<file path="config.mk">
export PLATFORM = asap7
export DESIGN_NAME = mult_share_arbiter_flat
export DESIGN_NICKNAME = d
export VERILOG_FILES = /design/src/rtl/mult_share_arbiter_if.sv /design/src/rtl/mult_share_arbiter.sv /design/src/flat_wrapper.sv
export SDC_FILE = /design/constraint.sdc
export NUM_CORES = 1
export LEC_CHECK = 0
export ABC_CLOCK_PERIOD_IN_PS = 351
export BUFFER_PORTS_ARGS = -buffer_cell BUFx3_ASAP7_75t_R
export CAP_MARGIN = 10
export CORE_MARGIN = 2
export CORE_UTILIZATION = 55
export CORNER = BC
export CTS_BUF_LIST = BUFx8_ASAP7_75t_R
export DETAILED_ROUTE_END_ITERATION = 12
export GPL_TIMING_DRIVEN = 0
export PLACE_DENSITY = 0.91
export SLEW_MARGIN = 10
export SYNTH_ARGS = -nofsm -noshare
export SYNTH_HDL_FRONTEND = slang
export SYNTH_SLANG_ARGS = --single-unit
</file>
<file path="constraint.sdc">
# times in ps, capacitances in fF
create_clock -name io_clk -period 351 [get_ports io_clk]
set_clock_uncertainty 5 [all_clocks]
set_input_delay 35.1 -clock io_clk [delete_from_list [all_inputs] [get_ports io_clk]]
set_output_delay 35.1 -clock io_clk [all_outputs]
set_load 5 [all_outputs]
</file>
<file path="src/rtl/mult_share_arbiter_if.sv">
// Request/response bundle between the requesters and the shared-multiplier arbiter.
// The master side drives requests and consumes results; the slave side is the arbiter.
interface mult_share_arbiter_if #(
  parameter int NREQ = 4,
  parameter int W    = 4,
  parameter int IDW  = $clog2(NREQ)
);
  logic [NREQ-1:0]   req_valid;
  logic [NREQ-1:0]   req_ready;
  logic [NREQ*W-1:0] req_a;
  logic [NREQ*W-1:0] req_b;
  logic              resp_valid;
  logic              resp_ready;
  logic [IDW-1:0]    resp_id;
  logic [2*W-1:0]    resp_product;

  modport master (
    output req_valid, req_a, req_b, resp_ready,
    input  req_ready, resp_valid, resp_id, resp_product
  );

  modport slave (
    input  req_valid, req_a, req_b, resp_ready,
    output req_ready, resp_valid, resp_id, resp_product
  );
endinterface

</file>
<file path="src/rtl/mult_share_arbiter.sv">
// Round-robin arbiter that time-shares one registered W x W multiplier (1-cycle latency)
// between NREQ requesters, returning each product tagged with the owner's index.
module mult_share_arbiter #(
  parameter int NREQ = 4,
  parameter int W    = 4,
  parameter int IDW  = $clog2(NREQ)
) (
  input  logic                     io_clk,
  input  logic                     io_rst,
  mult_share_arbiter_if.slave      bus,
  output logic [W-1:0]             mul_a,
  output logic [W-1:0]             mul_b,
  input  logic [2*W-1:0]           mul_p,
  output logic                     busy
);

  typedef enum logic [1:0] {IDLE, ISSUE, CAPTURE, RESP} state_t;

  state_t          state;
  logic [IDW-1:0]  rr_ptr;
  logic [IDW-1:0]  id;
  logic [W-1:0]    op_a;
  logic [W-1:0]    op_b;
  logic [IDW-1:0]  winner;
  logic [IDW-1:0]  cand_idx;
  logic            grant_found;
  int              cand;

  // Scan starting just after the last winner so every requester gets a turn.
  always_comb begin
    grant_found = 1'b0;
    winner      = '0;
    cand        = 0;
    cand_idx    = '0;
    for (int k = 1; k <= NREQ; k++) begin
      cand     = (int'(rr_ptr) + k) % NREQ;
      cand_idx = IDW'(cand);
      if (!grant_found && bus.req_valid[cand_idx]) begin
        grant_found = 1'b1;
        winner      = cand_idx;
      end
    end
  end

  assign bus.req_ready = (state == IDLE && grant_found) ? (NREQ'(1) << winner) : '0;
  assign busy          = (state != IDLE);
  assign mul_a         = op_a;
  assign mul_b         = op_b;

  always_ff @(posedge io_clk or posedge io_rst) begin
    if (io_rst) begin
      state            <= IDLE;
      rr_ptr           <= IDW'(NREQ - 1);
      id               <= '0;
      op_a             <= '0;
      op_b             <= '0;
      bus.resp_valid   <= 1'b0;
      bus.resp_id      <= '0;
      bus.resp_product <= '0;
    end else begin
      case (state)
        IDLE: begin
          if (grant_found) begin
            op_a   <= bus.req_a[winner*W +: W];
            op_b   <= bus.req_b[winner*W +: W];
            id     <= winner;
            rr_ptr <= winner;
            state  <= ISSUE;
          end
        end
        ISSUE: state <= CAPTURE;
        // The multiplier registered the operands at the end of ISSUE, so its product is valid here.
        CAPTURE: begin
          bus.resp_product <= mul_p;
          bus.resp_id      <= id;
          bus.resp_valid   <= 1'b1;
          state            <= RESP;
        end
        RESP: begin
          if (bus.resp_ready) begin
            bus.resp_valid <= 1'b0;
            state          <= IDLE;
          end
        end
        default: state <= IDLE;
      endcase
    end
  end

endmodule

</file>
<file path="src/flat_wrapper.sv">
// flat-port wrapper written by rule: the top's interface ports become plain ports
module mult_share_arbiter_flat 
#(
  parameter int NREQ = 4,
  parameter int W    = 4,
  parameter int IDW  = $clog2(NREQ)
)
  (io_clk, io_rst, mul_a, mul_b, mul_p, busy, bus_req_valid, bus_req_a, bus_req_b, bus_resp_ready, bus_req_ready, bus_resp_valid, bus_resp_id, bus_resp_product);
  mult_share_arbiter_if #(.NREQ(NREQ), .W(W), .IDW(IDW)) bus_i ();
  input  logic io_clk;
  input  logic io_rst;
  output logic [W-1:0] mul_a;
  output logic [W-1:0] mul_b;
  input  logic [2*W-1:0] mul_p;
  output logic busy;
  input wire logic [$bits(bus_i.req_valid)-1:0] bus_req_valid;
  input wire logic [$bits(bus_i.req_a)-1:0] bus_req_a;
  input wire logic [$bits(bus_i.req_b)-1:0] bus_req_b;
  input wire logic [$bits(bus_i.resp_ready)-1:0] bus_resp_ready;
  output wire logic [$bits(bus_i.req_ready)-1:0] bus_req_ready;
  output wire logic [$bits(bus_i.resp_valid)-1:0] bus_resp_valid;
  output wire logic [$bits(bus_i.resp_id)-1:0] bus_resp_id;
  output wire logic [$bits(bus_i.resp_product)-1:0] bus_resp_product;
  assign bus_i.req_valid = bus_req_valid;
  assign bus_i.req_a = bus_req_a;
  assign bus_i.req_b = bus_req_b;
  assign bus_i.resp_ready = bus_resp_ready;
  assign bus_req_ready = bus_i.req_ready;
  assign bus_resp_valid = bus_i.resp_valid;
  assign bus_resp_id = bus_i.resp_id;
  assign bus_resp_product = bus_i.resp_product;
  mult_share_arbiter #(.NREQ(NREQ), .W(W), .IDW(IDW)) u_core (.io_clk(io_clk), .io_rst(io_rst), .bus(bus_i), .mul_a(mul_a), .mul_b(mul_b), .mul_p(mul_p), .busy(busy));
endmodule
</file>
# Word level (Yosys, flattened, before mapping)
# Index checks and enable logic that the tools add are counted.
totals:
  ff_bits: 25
  inputBits: 47
  out_inout_bits: 24
  wordCells: 59
classes:
  n_addsub: 4
  magnitude_cmp: 4
  eq_ne: 5
  n_shift: 3
  n_mux: 22
  reduce_logical: 13
ops:
  columns: ["operator", "n"]
  rows:
  - ["16-bit by 5-bit indexed part select with 4-bit output", 2]
  - ["2-bit by 3-bit < comparator with 1-bit output (second input constant)", 4]
  - ["2-bit two-way mux", 6]
  - ["1-bit two-way mux", 9]
  - ["1-bit binary-select mux with 2-bit select", 4]
  - ["2-bit case mux with 4 select lines", 1]
  - ["2-bit AND reduction", 3]
  - ["2-bit by 1-bit adder with 2-bit output (second input constant)", 2]
  - ["2-bit adder (second input constant)", 2]
  - ["2-bit == test (second input constant)", 2]
  - ["1-bit logical AND", 4]
  - ["4-bit two-way mux", 1]
  - ["2-bit nonzero test", 2]
  - ["1-bit by 2-bit << shifter with 4-bit output (first input constant)", 1]
  - ["1-bit logical NOT", 3]
  - ["2-bit by 1-bit == test with 1-bit output (second input constant)", 1]
  - ["2-bit logical NOT", 1]
  - ["2-bit by 1-bit inequality test with 1-bit output (second input constant)", 1]
  - ["2-bit inequality test (second input constant)", 1]
  - ["1-bit case mux with 2 select lines", 1]

# Longest topological paths before layout
# Gate-level depths: netlist of run 1.
logic_depth:
  depth_word: 15
  depth_mapped: 7
  ltp_nobuf: 5

# Worst setup path after synthesis of run 1
# No wires, ideal clock.
synth_timing:
  kind: "register to output"
  start: "reg u_core.rr_ptr[1]"
  end: "out bus_req_ready[0]"
  arrival_ps: 169.5
  required_ps: 310.9
  slack_ps: 141.4
  path_stages_with_launch: 7
  n_path_buf: 2
  path_cell_list: "DFFASRHQNx1 > AND2x2 > AO21x1 > AO221x1 > BUFx3 > BUFx6f > NOR2x1"
synth_via:
  elab_chain_len: 15
  word_cells_on_any_way: 29
  classes_between: "add/sub: 4; shift: 1; mux: 17; reduce/logical: 7"
synth_lines:
  columns: ["item", "line", "source"]
  rows:
  - ["start: declaration", "mult_share_arbiter.sv:20", "logic [IDW-1:0] rr_ptr;"]
  - ["start signal: assignment", "mult_share_arbiter.sv:53", "rr_ptr <= IDW'(NREQ - 1);"]
  - ["start signal: assignment", "mult_share_arbiter.sv:67", "rr_ptr <= winner;"]
  - ["2-bit by 1-bit adder with 2-bit output", "mult_share_arbiter.sv:36", "cand = (int'(rr_ptr) + k) % NREQ;"]
  - ["1-bit binary-select mux with 2-bit select", "mult_share_arbiter.sv:38", "if (!grant_found && bus.req_valid[cand_idx]) begin"]
  - ["1-bit two-way mux (implied by the code)", "mult_share_arbiter.sv:38", null]
  - ["1-bit two-way mux", "mult_share_arbiter.sv:38", null]
  - ["1-bit logical NOT", "mult_share_arbiter.sv:38", null]
  - ["1-bit logical AND", "mult_share_arbiter.sv:38", null]
  - ["1-bit two-way mux", "mult_share_arbiter.sv:38", null]
  - ["1-bit logical NOT", "mult_share_arbiter.sv:38", null]
  - ["1-bit logical AND", "mult_share_arbiter.sv:38", null]
  - ["1-bit two-way mux", "mult_share_arbiter.sv:38", null]
  - ["1-bit logical NOT", "mult_share_arbiter.sv:38", null]
  - ["1-bit logical AND", "mult_share_arbiter.sv:38", null]
  - ["2-bit two-way mux or 1-bit two-way mux (tied branches)", "mult_share_arbiter.sv:38", null]
  - ["1-bit by 2-bit << shifter with 4-bit output or 1-bit logical AND (tied branches)", "mult_share_arbiter.sv:45", "assign bus.req_ready = (state == IDLE && grant_found) ? (NREQ'(1) << winner) : '0;"]
  - ["4-bit two-way mux *", "mult_share_arbiter.sv:45", null]
  - ["end: declaration", "flat_wrapper.sv:20", "output wire logic [$bits(bus_i.req_ready)-1:0] bus_req_ready;"]
# Mark *: on every way between the ends. The rest lies on a longest branch, timed or not. The select of a mux whose other input is x is not followed.

# Worst setup path in the final report of run 1
# Same ends and word-level chain as after synthesis.

==> results of run 1 <==
==> cells by family after synthesis <==
logic type | Yosys count | share of synthesized area (%)
buf+inv | 38 | 9.29
flops | 25 | 41.1
simple gates | 44 | 18.4
compound gates | 61 | 31.0
other cells | 1 | 0.190
==> metrics by stage <==
stage          setup slack (ps)  power [mW]  hold slack [ps]
4_1_cts                    85.6       0.764             7.29
3_5_place_dp                124       0.690             33.0
3_3_place_gp                125       0.684             32.8
6_report                   83.1       0.761             6.15
2_1_floorplan               141       0.572             31.7
5_1_grt                    76.9       0.787             6.59
==> power groups by stage <==
stage	clock [mW]	sequential (mW)	combinational [mW]
after detailed placement	0	0.229	0.461
after floorplan	0	0.225	0.347
after global placement	0	0.228	0.456
after global routing	0.0790	0.228	0.479
after CTS	0.0765	0.226	0.462
final	0.0770	0.226	0.458
==> synthesized netlist by cell type <==
| master | instances |
|---|---|
| INVx1 | 27 |
| DFFASRHQNx1 | 25 |
| NAND2x1 | 14 |
| OA211x2 | 13 |
| OA21x2 | 11 |
| AO21x1 | 10 |
| AO221x1 | 9 |
| AND2x2 | 7 |
| AO32x1 | 6 |
| AOI21x1 | 6 |
| BUFx2 | 6 |
| OR4x1 | 6 |
| AND3x1 | 4 |
| NOR2x1 | 4 |
| AND4x2 | 3 |
| AO22x1 | 2 |
| BUFx3 | 2 |
| BUFx6f | 2 |
| OAI21x1 | 2 |
| OR2x2 | 2 |
| OR3x1 | 2 |
| AO211x2 | 1 |
| AOI221x1 | 1 |
| INVx2 | 1 |
| NAND3x2 | 1 |
| OR4x2 | 1 |
| TIEHIx1 | 1 |
==> state kept, by name, summed over array words and instances, names as in the netlist <==
register                 count
u_core.mul_b                 4
u_core.rr_ptr                2
u_core.state                 2
u_core.bus.resp_product      8
u_core.mul_a                 4
u_core.bus.resp_valid        1
u_core.id                    2
u_core.bus.resp_id           2
==> how the worst max path moves through the flow <==
stage | cells past startpoint | startpoint | endpoint
2_1_floorplan | 6 | u_core.rr_ptr[1] | bus_req_ready[0]
3_3_place_gp | 7 | u_core.rr_ptr[1] | bus_req_ready[0]
3_5_place_dp | 7 | bus_req_valid[3] | bus_req_ready[3]
4_1_cts | 7 | u_core.rr_ptr[1] | bus_req_ready[0]
5_1_grt | 7 | u_core.rr_ptr[1] | bus_req_ready[0]
6_report | 7 | u_core.rr_ptr[1] | bus_req_ready[0]
==> final cells by class <==
type	instances	area share, %
multi-input cells	105	35.4
flip-flops and latches	25	29.4
repair buffers	70	19.0
well taps	46	4.16
inverters	28	3.85
tie cells	25	3.40
plain buffers	10	2.81
clock buffers	3	1.63
clock inverters	1	0.272
==> per-layer routing <==
layer  vias up  GRT usage [%]
M3         158           12.1
M5           0           4.35
M7           -              0
M4          46           2.30
M2        1047           12.9
M6           0              0
M1         773              -
==> impl_metrics.py, run 1 <==
metrics = {
    "worst_setup_path": {
        "rr_worst_depth": 7,
        "crit_top_cell": "BUFx3",
        "timing.rr.start": "u_core.rr_ptr[1]",
        "cp_slowest_cell": "DFFASRHQNx1",
        "critPathLaunchType": "flip-flop",
        "cp-end-kind": "primary output",
        "required_ps": 311,
        "reg2reg_to": "u_core.mul_a[1]",
        "cpLargestDelayFamily": "buffers and inverters",
        "path_buf_inv": 4,
        "cp_max_fo": 10,
        "crit_type": "reg2out",
        "max_stage_delay_ps": 56,
        "crit_path_cell_trace": "INVx1 > AO21x1 > AO221x1 > BUFx3 > BUFx6f > NOR2x1 > BUFx3",
        "r2r_slack_ps": 131,
        "worstPathArrival_ps": 228,
    },
    "logic_synthesis": {
        "synth-seq-cells": 25,
        "avgSynthCellArea_sq_um": 0.137,
        "yosys-top-cells-area": "DFFASRHQNx1 41%, OA211x2 6.6%, AO221x1 5.7%, NAND2x1 5.3%, INVx1 5.1%",
        "synth_cells": 169,
        "ys_seq_area_share_pct": 41.1,
        "synth_top_cell_by_area": "DFFASRHQNx1",
        "synth_area_sq_um": 23.1,
        "ys_warn_count": 1,
        "yosysTopAreaCellShare_pct": 41.1,
        "synth_cell_types": 27,
    },
    "floorplan": {
        "row_count": 23,
        "dieArea_sq_um": 110,
        "die_x_um": 10.5,
        "core_area_sq_um": 39.6,
        "die_h_um": 10.5,
        "start_util_pct": 58.3,
        "pin_count": 71,
    },
    "timing": {
        "finalHoldViolations": 0,
        "slew_viol_final": 0,
        "tns_ps": 0,
        "finalSetupViolations": 0,
        "fmax_ghz": 3.73,
        "slew_headroom_pct": 51.3,
        "period_share_pct": 76.3,
        "grt_setup_unrepaired": "false",
        "worst_pin_slew_ps": 156,
        "period_needed_ps": 268,
    },
    "route": {
        "routed_via_density": 6.47,
        "route.detailed.drc": 0,
        "vias": 2024,
        "routed.top_layer": "M5",
        "drt_pre_antenna_iters": 4,
        "wl_m2_um": 195,
        "dr_wl_m4_um": 71,
        "postRouteWirelength_um": 591,
        "wl_per_cell_um": 1.89,
        "routed-wl-m3_um": 263,
        "drt_iter0_drc": 48,
        "antenna_left": 0,
    },
    "power_and_ir_drop": {
        "seq_power_share_pct": 29.6,
        "powerDensity_nw_per_um2": 23600,
        "p_sw_uw": 317,
        "leakagePower_nw": 16.9,
        "combPwrFrac_pct": 60.2,
        "switching_share_pct": 41.6,
        "p_int_uw": 444,
        "ir_worst_vdd_v": 0.00830,
        "p_clk_share_pct": 10.1,
    },
    "clocking": {
        "clockBufferDepth": 2,
        "ctsResizeCount": 0,
        "clkSlewWorstSetupHoldPaths_ps": 16,
        "clk_latency_ps": 36,
        "cts_buffers": 3,
        "post-cts-setup-buffers": 0,
        "cts_tree": "done",
        "cts-root-buf": "BUFx8",
        "ctsHtreeMaxLevel": 1,
        "cts_hold_buf": 0,
        "cts.sink_count": 25,
    },
    "hold_path": {
        "hold_start": "mul_p[7]",
        "min_to": "u_core.bus.resp_product[7]",
        "whs_path_depth": 2,
        "min_path_type": "in2reg",
    },
    "place": {
        "placed_area_sq_um": 31.6,
        "dp_hpwl_um": 502,
        "io_buffers": 70,
        "dp.cells": 309,
        "gp_congestion": 0.531,
    },
    "layout": {
        "final_area_sq_um": 32.2,
        "multi_input_area_sq_um": 11.4,
        "syn2layout_area_growth_pct": 39.5,
        "regArea_sq_um": 9.48,
        "final_nets": 315,
        "final_cell_mix": "72 x BUFx3, 27 x INVx1, 25 x DFFASRHQNx1, 25 x TIEHIx1, 14 x NAND2x1",
        "layout.cells.most_common": "BUFx3",
        "layoutNonFillerInstCount": 313,
        "num_antenna_cells": 0,
        "layout-drive-gt1-share_pct": 46.4,
        "postLayoutCoreUtil_pct": 81.4,
        "num-fill-cells": 216,
    },
    "global_route": {
        "grt_util_all_layers_pct": 6.41,
        "grt_start_max_net_pins": 26,
        "grt_pass1_wl_um": 938,
        "grt_overflow": 0,
        "grt_pass1_vias": 1947,
    },
    "job": {
        "cap_violations": 0,
    },
    "run_status": {
        "status": "finished clean",
    },
}
No activity file was read; power rests on OpenSTA's default activity.
==> run 2: changes to the inputs <==
ABC_AREA = 1   (was not set)
ABC_CLOCK_PERIOD_IN_PS = 240   (was 351)
CORE_UTILIZATION = 49   (was 55)
PLACE_DENSITY = 0.83   (was 0.91)
clock period = 240 ps   (was 351 ps; I/O delays follow)
==> impl_metrics.py, run 2 <==
metrics = {
    "logic_synthesis": {
        "avgSynthCellArea_sq_um": 0.128,
        "yosys-top-cells-count": "37 x NAND2x1, 33 x INVx1, 29 x OAI21x1",
        "synth_cells": 238,
        "ys_seq_area_share_pct": 31.2,
        "synth-seq-cells": 25,
        "synthMostInstantiatedCell": "NAND2x1",
        "synth_cell_types": 22,
        "synth_ff_type": "DFFASRHQNx1",
        "synth_top_cell_by_area": "DFFASRHQNx1",
        "ys_warn_count": 1,
        "yosys-top-cells-area": "DFFASRHQNx1 31%, NAND2x2 12%, OAI21x1 11%, NAND2x1 11%, AOI21x1 7.7%",
        "yosysTopAreaCellShare_pct": 31.2,
        "async_reset_ff_share_pct": 100,
        "synth_area_sq_um": 30.4,
    },
    "layout": {
        "multi_input_area_sq_um": 18.7,
        "layout.cells.most_common": "BUFx3",
        "largest_reg_flops": 8,
        "final_nets": 418,
        "top_register": "u_core.bus.resp_product",
        "layoutNonFillerInstCount": 426,
        "num_antenna_cells": 0,
        "regArea_sq_um": 9.48,
        "final_cell_mix": "85 x BUFx3, 34 x NAND2x2, 30 x INVx1",
        "syn2layout_area_growth_pct": 46.4,
        "num-fill-cells": 297,
        "layout-drive-gt1-share_pct": 44.9,
    },
    "route": {
        "routed-wl-m3_um": 367,
        "drt_iter0_drc": 72,
        "drt_pre_antenna_iters": 2,
        "routed_via_density": 5.88,
        "route.detailed.drc": 0,
        "wl_m2_um": 227,
        "postRouteWirelength_um": 741,
        "dr_wl_m4_um": 81,
        "wl_per_cell_um": 1.74,
        "vias": 2504,
        "antenna_left": 0,
    },
    "power_and_ir_drop": {
        "ir_worst_vdd_v": 0.0101,
        "p_clk_share_pct": 5.2,
        "powerDensity_nw_per_um2": 46200,
        "p_int_mw": 1.04,
        "combPwrFrac_pct": 79.5,
        "leakagePower_nw": 27.1,
        "switching_share_pct": 49.3,
        "seq_power_share_pct": 15.3,
        "p_sw_mw": 1.01,
        "p_total_mw": 2.05,
    },
    "timing": {
        "grt_setup_unrepaired": "true",
        "finalHoldViolations": 0,
        "hold-worst-slack_ps": 1.86,
        "tns_ps": -401,
        "slew_viol_final": 0,
        "worst_pin_slew_ps": 155,
        "fmax_ghz": 3.42,
        "period_needed_ps": 293,
        "fin_ws_ps": -52.7,
        "slew_headroom_pct": 51.6,
        "finalSetupViolations": 12,
        "period_share_pct": 122,
    },
    "clocking": {
        "ctsHtreeMaxLevel": 1,
        "cts.sink_count": 25,
        "cts_tree": "done",
        "cts-root-buf": "BUFx8",
        "cts_buffers": 3,
        "clkSlewWorstSetupHoldPaths_ps": 14,
        "clockBufferDepth": 2,
        "clk_latency_ps": 36,
    },
    "global_route": {
        "grt_util_all_layers_pct": 6.60,
        "grt_pass1_wl_um": 1190,
        "grt_pass1_vias": 2418,
        "grt_start_max_net_pins": 26,
        "grt_overflow": 0,
    },
    "worst_setup_path": {
        "crit_path_end": "bus_req_ready[3]",
        "startpoint": "u_core.rr_ptr[0]",
        "reg2reg_to": "u_core.mul_a[2]",
        "rr_worst_depth": 16,
        "cp_max_fo": 6,
        "timing.rr.start": "u_core.rr_ptr[0]",
        "critPathLaunchType": "flip-flop",
        "required_ps": 211,
        "cp-end-kind": "primary output",
        "worstPathArrival_ps": 264,
        "r2r_slack_ps": -29,
        "crit_type": "reg2out",
    },
    "floorplan": {
        "row_count": 28,
        "core_area_sq_um": 58.8,
        "dieArea_sq_um": 141,
        "die_h_um": 11.9,
        "die_x_um": 11.9,
        "pin_count": 71,
        "start_util_pct": 51.6,
    },
    "run_status": {
        "status": "finished with violations",
        "violations": "setup timing",
    },
    "place": {
        "io_buffers": 70,
        "dp_hpwl_um": 559,
        "dp.cells": 388,
        "gp_congestion": 0.546,
    },
    "job": {
        "cap_violations": 0,
    },
    "hold_path": {
        "min_path_type": "in2reg",
    },
}
## run 2: cell types whose count changed after synthesis, moves of 6 or more
cell	previous run	this run
OAI21x1	2	29
NAND2x2	0	26
NAND2x1	14	37
NOR2x1	4	22
AO21x1	10	25
AOI21x1	6	20
OA211x2	13	0
OA21x2	11	1
AO221x1	9	0
AO32x1	6	0
INVx1	27	33
OR4x1	6	0
## run 2: worst max-delay path: stages (launching register included)
cell and delay (ps):
DFFASRHQNx1 43, BUFx6f 18, BUFx12f 15, NAND2x2 9, OAI21x1 16, NOR2x1 19
NOR2x1 14, NAND2x1 13, NAND2x1 9, NOR2x1 15, BUFx6f 16, NOR2x2 8
OA21x2 15, BUFx6f 14
## run 2: worst min-delay path by stage
stage                                             to            from  slack, ps  depth (start not counted)
after floorplan           u_core.bus.resp_product[7]        mul_p[7]         22                          1
after global placement    u_core.bus.resp_product[2]        mul_p[2]         33                          2
after detailed placement  u_core.bus.resp_product[0]        mul_p[0]         33                          2
after CTS                            u_core.state[0]  bus_resp_ready          3                          3
after global routing                 u_core.state[0]  bus_resp_ready          3                          3
final                                u_core.state[0]  bus_resp_ready          2                          3
## run 2: final cells by class
class	instances	share of cell area, %
Clock inverter	1	0.131
Sequential cell	25	21.3
Clock buffer	3	1.18
Tap cell	56	3.67
Multi-Input combinational cell	168	42.0
Inverter	35	3.84
Buffer	8	3.02
Tie cell	25	2.46
Timing Repair Buffer	105	22.4
## run 2: cells by family (layout without fill, tap and decap cells)
kind of cell,count (synthesis),in the layout,share of synthesized area (%)
AO/OA/AOI/OAI,75,75,26.4
XOR/XNOR,1,1,0.528
buffers and inverters,44,152,9.85
flip-flops,25,25,31.2
other,1,25,0.144
AND/OR/NAND/NOR,92,92,31.9
## run 2: power groups by stage
| stage | logic [mW] | clock network, mW | registers, mW |
|---|---|---|---|
| global placement | 1.31 | 0 | 0.325 |
| finish | 1.63 | 0.107 | 0.313 |
| detailed placement | 1.32 | 0 | 0.327 |
| CTS | 1.59 | 0.107 | 0.312 |
| global route | 1.70 | 0.112 | 0.318 |
| floorplan | 1.11 | 0 | 0.320 |
## run 2: per-stage QoR
stage	util (%)	setup WS (ps)	instance area (sq um)
6_report	75.6	-52.7	44.4
5_1_grt	75.6	-62.3	44.4
4_1_cts	74.3	-50.6	43.7
3_5_place_dp	66.9	-64.1	39.3
3_3_place_gp	66.9	-63.2	39.3
2_1_floorplan	-	-37.6	31.6
## run 2: metal layers
layer  part of all wire, %  GRT usage [%]
M5                     8.8           3.06
M4                      11           2.92
M6                       0              0
M3                      50           13.5
M2                      31           12.7
M7                       0              0
## run 2: what timing repair did
item	CTS	global route
pin swaps	16	16
setup endpoints to repair	16	14
resized for setup	33	10
endpoints found under the hold margin	8	0
cloned	0	0
setup buffers	21	9
hold buffers	8	0
==> run 3: changes to the inputs <==
ABC_AREA = not set   (was 1)
CORE_UTILIZATION = 35   (was 49)
PLACE_DENSITY = 0.66   (was 0.83)
==> impl_metrics.py, run 3 (synthesis results as in run 1) <==
metrics = {
    "job": {
        "cap_violations": 0,
    },
    "timing": {
        "slew_headroom_pct": 48.0,
        "period_needed_ps": 236,
        "slew_viol_final": 0,
        "fmax_ghz": 4.24,
        "tns_ps": 0,
        "period_share_pct": 98.2,
        "grt_setup_unrepaired": "false",
        "worst_pin_slew_ps": 166,
        "finalHoldViolations": 0,
        "finalSetupViolations": 0,
    },
    "route": {
        "antenna_left": 0,
        "wl_per_cell_um": 1.86,
        "drt_iter0_drc": 60,
        "route.detailed.drc": 0,
        "drt_pre_antenna_iters": 6,
        "routed-wl-m3_um": 258,
        "wl_m2_um": 243,
        "routed_via_density": 6.12,
        "vias": 2075,
        "dr_wl_m4_um": 58,
        "postRouteWirelength_um": 631,
    },
    "hold_path": {
        "min_path_type": "in2reg",
    },
    "worst_setup_path": {
        "cp_slowest_cell": "DFFASRHQNx1",
        "max_stage_delay_ps": 55,
        "critPathLaunchType": "flip-flop",
        "crit_type": "reg2out",
        "required_ps": 211,
        "crit_path_cell_trace": "AND2x2 > AO21x2 > AO221x1 > BUFx3 > NOR2x1 > BUFx3",
        "cp-end-kind": "primary output",
        "cp_max_fo": 11,
        "worstPathArrival_ps": 207,
        "crit_top_cell": "BUFx3",
    },
    "floorplan": {
        "core_area_sq_um": 63.0,
        "die_h_um": 12.1,
        "row_count": 29,
        "die_x_um": 12.1,
        "start_util_pct": 36.6,
        "pin_count": 71,
        "dieArea_sq_um": 147,
    },
    "layout": {
        "top_register": "u_core.bus.resp_product",
        "layout-drive-gt1-share_pct": 50.2,
        "num_antenna_cells": 0,
        "final_cell_mix": "78 x BUFx3, 26 x INVx1, 25 x DFFASRHQNx1, 25 x TIEHIx1, 15 x BUFx2",
        "syn2layout_area_growth_pct": 46.1,
        "final_nets": 329,
        "layout.cells.most_common": "BUFx3",
        "largest_reg_flops": 8,
        "final_area_sq_um": 33.7,
    },
    "place": {
        "io_buffers": 70,
        "gp_congestion": 0.542,
        "placed_area_sq_um": 31.9,
        "dp_hpwl_um": 503,
    },
    "power_and_ir_drop": {
        "leakagePower_nw": 17.9,
        "powerDensity_nw_per_um2": 33800,
        "ir_worst_vdd_v": 0.00755,
    },
    "run_status": {
        "status": "finished clean",
    },
    "global_route": {
        "grt_overflow": 0,
        "grt_pass1_wl_um": 977,
        "grt_start_max_net_pins": 26,
        "grt_pass1_vias": 1934,
        "grt_util_all_layers_pct": 5.09,
    },
    "clocking": {
        "clockBufferDepth": 2,
        "cts_buffers": 3,
        "cts_tree": "done",
        "clk_latency_ps": 36,
        "cts.sink_count": 25,
        "ctsHtreeMaxLevel": 1,
        "clkSlewWorstSetupHoldPaths_ps": 16,
        "cts-root-buf": "BUFx8",
    },
}
## run 3: power by group
| group | internal [mW] | leakage, nW | total [mW] | switching, mW |
|---|---|---|---|---|
| registers | 0.281 | 3.05 | 0.329 | 0.0475 |
| logic | 0.326 | 14.3 | 0.694 | 0.368 |
| clock network | 0.0596 | 0.522 | 0.116 | 0.0568 |
## run 3: worst max-delay path: cells and delay by family, from the launching register on
kind / cells / cell delay (ps)
compound gates: 2 / 43
buf+inv: 2 / 36
flops: 1 / 55
simple gates: 2 / 33
## run 3: metrics by stage
| step | worst slack (ps) | util, % | hold slack (ps) | instances | power (mW) |
|---|---|---|---|---|---|
| 3_5_place_dp | 23.5 | 50.7 | 33.2 | 321 | 1.01 |
| 5_1_grt | 1.19 | 53.5 | 6.62 | 339 | 1.18 |
| 3_3_place_gp | 24.3 | 50.7 | 33.3 | 321 | 1.01 |
| 2_1_floorplan | 35.8 | - | 23.9 | 193 | 0.837 |
| 4_1_cts | 5.75 | 53.5 | 7.19 | 339 | 1.15 |
| 6_report | 4.37 | 53.5 | 6.81 | 339 | 1.14 |
## run 3: area by class of cell
cell class              count  area, sq um
well taps                  58         1.69
plain buffers               9        0.758
inverters                  28         1.25
fillers                   372         29.3
clock inverters             1       0.0875
multi-input cells         105         11.5
flip-flops and latches     25         9.48
repair buffers             85         7.30
tie cells                  25         1.09
clock buffers               3        0.525
## run 3: path summary, 6_finish.rpt
path                             startpoint                    endpoint  cells past startpoint  slack (ps)
hold / removal                     mul_p[6]  u_core.bus.resp_product[6]                      3           7
setup / recovery           u_core.rr_ptr[1]            bus_req_ready[0]                      6           4
max in group asynchronous            io_rst            u_core.rr_ptr[0]                      2         149
setup reg to reg           u_core.rr_ptr[1]             u_core.mul_b[0]                      7          18
min in group asynchronous            io_rst  u_core.bus.resp_product[2]                      2          23
hold reg to reg                u_core.id[1]                u_core.id[1]                      1          33
## run 3: what timing repair did
action	4_1_cts	5_1_grt
gates resized for setup	4	0
hold endpoints to repair	10	0
setup buffers	6	0
endpoints found under the setup margin	4	0
hold buffers	9	0
## run 3: metal layers
layer / GRT usage, % / up-vias / share of wire (%)
M3: 8.47 / 125 / 41
M7: 0 / - / 0
M6: 0 / 0 / 0
M2: 11.2 / 1101 / 39
M1: - / 801 / -
M4: 2.19 / 48 / 9.2
M5: 3.40 / 0 / 11
